$ cat src/rtl/hms_time_counter.sv
// Hours/minutes/seconds timekeeper with 1 Hz prescaler, run/hold, clear and validated load.
// Optional alarm comparator is built only when TIME_COUNTER_ALARM_EN is defined.
`timescale 1ns/1ps

module hms_time_counter #(
  parameter int CLK_HZ    = 50_000_000,
  parameter int HOURS_MAX = 24
) (
  input  logic       clk,
  input  logic       rst_n,
  input  logic       run,
  input  logic       clr,
  input  logic       load,
  input  logic [7:0] load_h,
  input  logic [7:0] load_m,
  input  logic [7:0] load_s,
  output logic [7:0] num2,
  output logic [7:0] num1,
  output logic [7:0] num0,
  output logic       tick_1hz,
  output logic       rollover,
  output logic       load_err,
  input  logic [7:0] alarm_h,
  input  logic [7:0] alarm_m,
  input  logic       alarm_arm,
  output logic       alarm
);

  localparam int             PW          = $clog2(CLK_HZ);
  localparam logic [PW-1:0]  PRESC_LAST  = PW'(CLK_HZ - 1);
  localparam logic [7:0]     HOUR_LIMIT  = 8'(HOURS_MAX);
  localparam logic [7:0]     HOUR_LAST   = 8'(HOURS_MAX - 1);
  localparam logic [7:0]     MINSEC_LAST = 8'd59;

  function automatic logic time_valid(input logic [7:0] h, input logic [7:0] m,
                                      input logic [7:0] s);
    return (h < HOUR_LIMIT) && (m <= MINSEC_LAST) && (s <= MINSEC_LAST);
  endfunction

  logic [PW-1:0] presc_q, presc_d;
  logic [7:0]    sec_q, sec_d;
  logic [7:0]    min_q, min_d;
  logic [7:0]    hour_q, hour_d;
  logic          tick_q, tick_d;
  logic          roll_q, roll_d;
  logic          err_q, err_d;

  logic [7:0]    adv_sec_s, adv_min_s, adv_hour_s;
  logic          adv_roll_s;
  logic          load_ok_s;

  assign load_ok_s = time_valid(load_h, load_m, load_s);

  // Time value one second ahead of the current one, with carries.
  always_comb begin
    adv_sec_s  = sec_q;
    adv_min_s  = min_q;
    adv_hour_s = hour_q;
    adv_roll_s = 1'b0;
    if (sec_q == MINSEC_LAST) begin
      adv_sec_s = 8'd0;
      if (min_q == MINSEC_LAST) begin
        adv_min_s = 8'd0;
        if (hour_q == HOUR_LAST) begin
          adv_hour_s = 8'd0;
          adv_roll_s = 1'b1;
        end else begin
          adv_hour_s = hour_q + 8'd1;
        end
      end else begin
        adv_min_s = min_q + 8'd1;
      end
    end else begin
      adv_sec_s = sec_q + 8'd1;
    end
  end

  // Next state: clear beats load, load beats the prescaler tick.
  always_comb begin
    presc_d = presc_q;
    sec_d   = sec_q;
    min_d   = min_q;
    hour_d  = hour_q;
    tick_d  = 1'b0;
    roll_d  = 1'b0;
    err_d   = 1'b0;
    if (clr) begin
      presc_d = '0;
      sec_d   = 8'd0;
      min_d   = 8'd0;
      hour_d  = 8'd0;
    end else if (load && load_ok_s) begin
      presc_d = '0;
      sec_d   = load_s;
      min_d   = load_m;
      hour_d  = load_h;
    end else begin
      // A rejected load leaves the time alone; the tick still proceeds.
      err_d = load;
      if (run) begin
        if (presc_q == PRESC_LAST) begin
          presc_d = '0;
          sec_d   = adv_sec_s;
          min_d   = adv_min_s;
          hour_d  = adv_hour_s;
          tick_d  = 1'b1;
          roll_d  = adv_roll_s;
        end else begin
          presc_d = presc_q + 1'b1;
        end
      end else begin
        presc_d = presc_q;
      end
    end
  end

  // Time, prescaler and pulse registers.
  always_ff @(posedge clk or negedge rst_n) begin
    if (!rst_n) begin
      presc_q <= '0;
      sec_q   <= 8'd0;
      min_q   <= 8'd0;
      hour_q  <= 8'd0;
      tick_q  <= 1'b0;
      roll_q  <= 1'b0;
      err_q   <= 1'b0;
    end else begin
      presc_q <= presc_d;
      sec_q   <= sec_d;
      min_q   <= min_d;
      hour_q  <= hour_d;
      tick_q  <= tick_d;
      roll_q  <= roll_d;
      err_q   <= err_d;
    end
  end

  assign num2     = hour_q;
  assign num1     = min_q;
  assign num0     = sec_q;
  assign tick_1hz = tick_q;
  assign rollover = roll_q;
  assign load_err = err_q;

`ifdef TIME_COUNTER_ALARM_EN
  logic alarm_q, alarm_d;
  logic alarm_match_s;

  // Match only on a tick that lands exactly on alarm_h:alarm_m:00.
  always_comb begin
    alarm_match_s = alarm_arm && (alarm_h < HOUR_LIMIT) && (alarm_m <= MINSEC_LAST) &&
                    (adv_hour_s == alarm_h) && (adv_min_s == alarm_m) &&
                    (adv_sec_s == 8'd0);
    alarm_d       = tick_d && alarm_match_s;
  end

  // Alarm pulse register.
  always_ff @(posedge clk or negedge rst_n) begin
    if (!rst_n) begin
      alarm_q <= 1'b0;
    end else begin
      alarm_q <= alarm_d;
    end
  end

  assign alarm = alarm_q;
`else
  logic unused_alarm_s;
  assign unused_alarm_s = ^{alarm_h, alarm_m, alarm_arm};
  assign alarm          = 1'b0;
`endif

endmodule

$ cat config.mk
export PLATFORM = asap7
export DESIGN_NAME = hms_time_counter
export DESIGN_NICKNAME = d
export VERILOG_FILES = /design/src/rtl/hms_time_counter.sv
export SDC_FILE = /design/constraint.sdc
export NUM_CORES = 1
export LEC_CHECK = 0
export CORE_ASPECT_RATIO = 0.9
export CORE_MARGIN = 1
export CORE_UTILIZATION = 63
export CORNER = TC
export DETAILED_ROUTE_END_ITERATION = 7
export DONT_BUFFER_PORTS = 1
export GPL_TIMING_DRIVEN = 1
export PLACE_DENSITY = 0.81
export SKIP_CTS_REPAIR_TIMING = 1
export SLEW_MARGIN = 20
export SYNTH_ARGS = -nofsm -noshare
export SYNTH_HDL_FRONTEND = slang
export SYNTH_SLANG_ARGS = --single-unit
$ cat constraint.sdc
# times in ps, capacitances in fF
create_clock -name clk -period 465 [get_ports clk]
set_input_delay 69.75 -clock clk [delete_from_list [all_inputs] [get_ports clk]]
set_output_delay 69.75 -clock clk [all_outputs]
set_load 2 [all_outputs]
==> results of run 1 <==
[report_power, final]
part	leakage, uW	internal (uW)	total [uW]	switching [uW]
sequential	0.00761	78.8	82.9	4.11
clock	0.00101	28.7	72.8	44.1
combinational	0.0284	8.83	26.9	18.1
total	0.0370	116	183	66.3
[flip-flops by register name (all words and copies together), names as in the netlist]
name	cells
presc_q	26
num0	8
num1	8
num2	8
load_err	1
rollover	1
tick_1hz	1
[per-layer routing]
layer / part of all wire / global-route usage
M2: 0.32 / 0.236
M3: 0.48 / 0.184
M4: 0.15 / 0.0298
M5: 0.052 / 0.0383
M6: 0 / 0
M7: 0 / 0
[area by class of cell]
cell class / instances / area, um2 / share of cell area
Clock inverter: 1 / 0.102 / 0.00193
Inverter: 40 / 1.75 / 0.0330
Tap cell: 60 / 1.75 / 0.0330
Tie cell: 54 / 2.36 / 0.0446
Multi-Input combinational cell: 246 / 25.6 / 0.484
Timing Repair Buffer: 5 / 0.510 / 0.00964
Sequential cell: 53 / 20.1 / 0.379
Clock buffer: 7 / 0.744 / 0.0140
[worst max-delay path, cell delays in order (launching register included)]
cell and delay (ps):
DFFASRHQNx1 90, OR5x1 65, OR3x2 53, OR3x2 51
OR4x2 75, XOR2x2 46, AND2x2 19
[worst max path at each step]
stage                      startpoint                       to  cells past startpoint
3_3_place_gp   presc_q[0]$_DFFE_PN0P_  presc_q[18]$_DFFE_PN0P_                      6
4_1_cts        presc_q[0]$_DFFE_PN0P_  presc_q[18]$_DFFE_PN0P_                      6
6_report       presc_q[0]$_DFFE_PN0P_  presc_q[18]$_DFFE_PN0P_                      6
3_5_place_dp   presc_q[0]$_DFFE_PN0P_  presc_q[18]$_DFFE_PN0P_                      6
5_1_grt        presc_q[0]$_DFFE_PN0P_  presc_q[18]$_DFFE_PN0P_                      6
2_1_floorplan  presc_q[0]$_DFFE_PN0P_  presc_q[23]$_DFFE_PN0P_                      7
[metrics by stage]
| step | hold slack, ps | worst slack [ps] | cells | util |
|---|---|---|---|---|
| 2_1_floorplan | 48.6 | 89.1 | 409 | - |
| 3_3_place_gp | 49.5 | 62.9 | 456 | 0.693 |
| 3_5_place_dp | 49.4 | 56.9 | 456 | 0.693 |
| 4_1_cts | -23.5 | 48.2 | 464 | 0.705 |
| 5_1_grt | 0.822 | 37.6 | 466 | 0.708 |
| 6_report | 2.32 | 44.9 | 466 | 0.708 |
[cell usage after synthesis (10+ instances only)]
master | n | area share
DFFASRHQNx1 | 53 | 0.41
INVx1 | 40 | 0.036
OR3x1 | 33 | 0.059
AND3x1 | 26 | 0.047
OAI21x1 | 20 | 0.048
NAND2x1 | 16 | 0.029
AND2x2 | 15 | 0.027
AO21x1 | 15 | 0.027
BUFx2 | 14 | 0.021
OR4x1 | 13 | 0.027
OA21x2 | 12 | 0.025
OR2x2 | 12 | 0.021
NOR2x1 | 10 | 0.018
OA211x2 | 10 | 0.024
[placed cells by master, fill, tap and decap left out, types with 2 or more instances in the layout]
cell         count
AND2x2          15
AND3x1          26
AND3x2           2
AND4x1           4
AND5x1           2
AO21x1          15
AO221x1          2
AO32x1           9
AOI21x1          7
AOI22x1          2
BUFx2            6
BUFx3            3
BUFx8            2
DFFASRHQNx1     53
INVx1           40
NAND2x1         16
NAND3x1          3
NOR2x1          10
NOR3x1           4
OA211x2         10
OA21x2          12
OAI21x1         20
OAI22x1          8
OR2x2           12
OR3x1           33
OR3x2            2
OR4x1           13
OR5x1            7
TIEHIx1         53
XNOR2x2          7
XOR2x2           2
[cells by family after synthesis]
| kind of cell | synth area share |
|---|---|
| AO/OA/AOI/OAI | 0.204 |
| XOR/XNOR | 0.0296 |
| buffers and inverters | 0.0615 |
| flip-flops | 0.411 |
| other | 0.00179 |
| AND/OR/NAND/NOR | 0.291 |
==> flow_summary.yaml, run 1 <==
yosys:
  synth_flop_cell: "DFFASRHQNx1"
  synth_seq_cells: 53
  synth_seq_area_share: 0.411
  synthArstFlopShare: 1.00
  synth.avg_cell_area_um2: 0.137
  syn_area_um2: 48.8
  ys_warn_count: 1
  synth_cell_types: 35
  synthesis.instances: 357
run:
  drv_cap: 0
die:
  die_h_um: 10.4
  die_x_um: 11.3
  start_util: 0.653
  die-area_um2: 117
  fp.coreArea_um2: 74.8
  io_pins: 74
  fp-row-count: 30
route:
  route.m4.wl_um: 142
  wl_m3_um: 455
  vias: 3673
  wl_m2_um: 306
  vias_per_cell: 7.88
  routed_wl_um: 954
  dr.pass1.iters: 5
  drc: 0
  drt_first_iter_violations: 138
  ant_nets: 0
  wire_per_inst_um: 2.05
finish:
  fin_area_um2: 53.0
  area_delta_synth_final_pct: 8.45
  fill_cells: 410
  drive_above_1_share: 0.190
  nNetsFinal: 451
  diodes: 0
min_path:
  whs_path_depth: 1
  hold_path_class: "input port to flop"
  hp-start: "load"
  min_to: "load_err$_DFF_PN0_"
global_routing:
  track_usage: 0.0986
  overflow: 0
  grt_pass1_vias: 3270
  grt_start_max_net_pins: 54
  grt_pass1_wl_um: 1510
cts:
  root_buffer: "BUFx2"
  h-tree-depth: 2
  max-clock-path-buffers: 2
  cts_tree: "built"
  clock_latency_ps: 60
  cts_made_buffers: 5
  path_clk_slew_ps: 50
  cts.sinks: 53
sta:
  max_slew_margin: 0.639
  worstMarginPinSlew_ps: 115
  fin_tns_setup_ps: 0
  finalCritPeriodShare: 0.903
  period_minus_slack_ps: 420
  rsz0062_at_grt: "no"
  slew_violations: 0
  setup-violations-final: 0
  hold_viol_final: 0
  skew_ps: 6.96
  fmax_ghz: 2.38
power_and_ir_drop:
  ir_worst_vdd_uv: 1670
  power_uw: 183
  power.density_mw_per_mm2: 3450
  p_leak_uw: 0.0370
critical_path:
  r2r_cells: 6
  crit_arrival_ps: 464
  worstPathMaxFanout: 16
  crit_type: "flop to flop"
  r2r_start: "presc_q[0]$_DFFE_PN0P_"
  r2r-end: "presc_q[18]$_DFFE_PN0P_"
  worstSetupEndpointType: "flop"
  cp-start-kind: "flop"
  reg2reg_setup_slack_ps: 45
  crit_required_ps: 509
place:
  portBuffers: 0
  hpwl_um: 696
  globalplace.congestion: 0.540
  placed_area_um2: 51.9
outcome:
  status: "complete, no violations"
Power figures use the tool's default switching activity.
==> inputs of run 2 (changes only) <==
--- a/config.mk
+++ b/config.mk
@@ -7,12 +7,13 @@
 export LEC_CHECK = 0
 export CORE_ASPECT_RATIO = 0.9
 export CORE_MARGIN = 1
-export CORE_UTILIZATION = 63
+export CORE_UTILIZATION = 65
 export CORNER = TC
+export CTS_BUF_LIST = BUFx8_ASAP7_75t_R
 export DETAILED_ROUTE_END_ITERATION = 7
 export DONT_BUFFER_PORTS = 1
 export GPL_TIMING_DRIVEN = 1
-export PLACE_DENSITY = 0.81
+export PLACE_DENSITY = 0.84
 export SKIP_CTS_REPAIR_TIMING = 1
 export SLEW_MARGIN = 20
 export SYNTH_ARGS = -nofsm -noshare
==> flow_summary.yaml, run 2 (synthesized netlist as in run 1, its figures left out) <==
finish:
  diodes: 0
  largest_register_ff_count: 26
  final-seq-area_um2: 20.1
  multi_input_area_um2: 25.6
  mostFrequentLayoutCells: "DFFASRHQNx1 (53), TIEHIx1 (53), INVx1 (41), OR3x1 (33), AND3x1 (26)"
  largest-register: "presc_q"
  nNetsFinal: 450
  area_delta_synth_final_pct: 8.75
  drive_above_1_share: 0.185
  fin_util: 0.723
  fill_cells: 367
sta:
  rsz0062_at_grt: "no"
  slew_violations: 0
  period_minus_slack_ps: 412
  holdWs_ps: 16.0
  hold_viol_final: 0
  finalCritPeriodShare: 0.887
  fin_tns_setup_ps: 0
  worstMarginPinSlew_ps: 243
  max_slew_margin: 0.241
  skew_ps: 3.05
  worst_slack_ps: 52.6
  setup-violations-final: 0
  fmax_ghz: 2.42
global_routing:
  grt_start_max_net_pins: 54
  overflow: 0
  grt_pass1_vias: 3311
  track_usage: 0.104
  grt_pass1_wl_um: 1530
cts:
  clock_latency_ps: 50
  cts.sinks: 53
  max-clock-path-buffers: 2
  root_buffer: "BUFx8"
  path_clk_slew_ps: 19
  h-tree-depth: 2
  cts_made_buffers: 5
  cts_tree: "built"
route:
  ant_nets: 0
  drt_first_iter_violations: 79
  drc: 0
  wire_per_inst_um: 2.02
  routed_wl_um: 939
  vias_per_cell: 7.79
  dr.pass1.iters: 3
  vias: 3624
critical_path:
  r2r-end: "presc_q[18]$_DFFE_PN0P_"
  reg2reg_setup_slack_ps: 53
  path_cells: "OR5x1 -> OR3x2 -> OR3x2 -> OR4x2 -> XOR2x2 -> AND2x2"
  max_stage_delay_ps: 81
  worstPathMaxFanout: 16
  path_delay_family: "simple AND/OR/NAND/NOR gates"
  crit_path_frequent_cell: "OR3x2"
  cp-start-kind: "flop"
  crit_arrival_ps: 444
  crit_path_start: "presc_q[0]$_DFFE_PN0P_"
  cp_num_buf_inv: 0
  worstSetupEndpointType: "flop"
  path_depth: 6
  r2r_start: "presc_q[0]$_DFFE_PN0P_"
  slowest_stage: "DFFASRHQNx1"
  crit_type: "flop to flop"
  r2r_cells: 6
  crit_required_ps: 497
  endpoint: "presc_q[18]$_DFFE_PN0P_"
place:
  portBuffers: 0
  hpwl_um: 699
  place_ws_ps: 60.6
  globalplace.congestion: 0.550
power_and_ir_drop:
  ir_worst_vdd_uv: 1820
  power_uw: 198
  p_leak_uw: 0.0373
  power.density_mw_per_mm2: 3730
run:
  drv_cap: 0
die:
  start_util: 0.664
  fp.coreArea_um2: 73.5
  die_h_um: 10.2
  die-area_um2: 114
  fp-row-count: 30
  io_pins: 74
  die_x_um: 11.1
outcome:
  status: "complete, no violations"
min_path:
  hp-start: "clr"
  hold_path_class: "input port to flop"
==> run 2: cell count changes in the layout (fill, tap and decap cells not counted) <==
cell	change
INVx3	+1
INVx1	+1
BUFx2	-5
INVx5	-1
BUFx10	-1
BUFx8	+4
==> run 2: metrics by stage <==
| stage | cell area [um2] | instances |
|---|---|---|
| floorplan | 51.1 | 409 |
| global placement | 51.9 | 456 |
| finish | 53.1 | 465 |
| global route | 53.1 | 465 |
| CTS | 53.0 | 464 |
| detailed placement | 51.9 | 456 |
==> run 2: final cells by class <==
| class | count | area share |
|---|---|---|
| inverters | 40 | 0.0329 |
| flip-flops and latches | 53 | 0.378 |
| well taps | 60 | 0.0329 |
| multi-input cells | 246 | 0.483 |
| repair buffers | 4 | 0.00632 |
| clock inverters | 2 | 0.00220 |
| tie cells | 54 | 0.0445 |
| clock buffers | 6 | 0.0198 |
==> run 2: worst min path at each step <==
stage | cells past startpoint | to | slack [ps]
CTS | 0 | presc_q[2]$_DFFE_PN0P_ | -5
detailed placement | 0 | presc_q[2]$_DFFE_PN0P_ | 50
global placement | 0 | presc_q[2]$_DFFE_PN0P_ | 50
floorplan | 0 | load_err$_DFF_PN0_ | 49
global route | 1 | tick_1hz$_DFF_PN0_ | 15
finish | 1 | tick_1hz$_DFF_PN0_ | 16
==> run 2: report_power, final <==
| part | leakage, uW | switching, uW | internal [uW] |
|---|---|---|---|
| clock | 0.00153 | 42.9 | 45.3 |
| sequential | 0.00761 | 4.15 | 79.8 |
| combinational | 0.0282 | 17.7 | 8.44 |
==> run 2: routing by layer <==
layer	global-route usage	vias to the layer above	routed length, um
M1	-	1316	-
M2	0.237	1958	321
M3	0.199	308	442
M4	0.0366	42	128
M5	0.0397	0	47
M6	0	0	0
M7	0	-	0
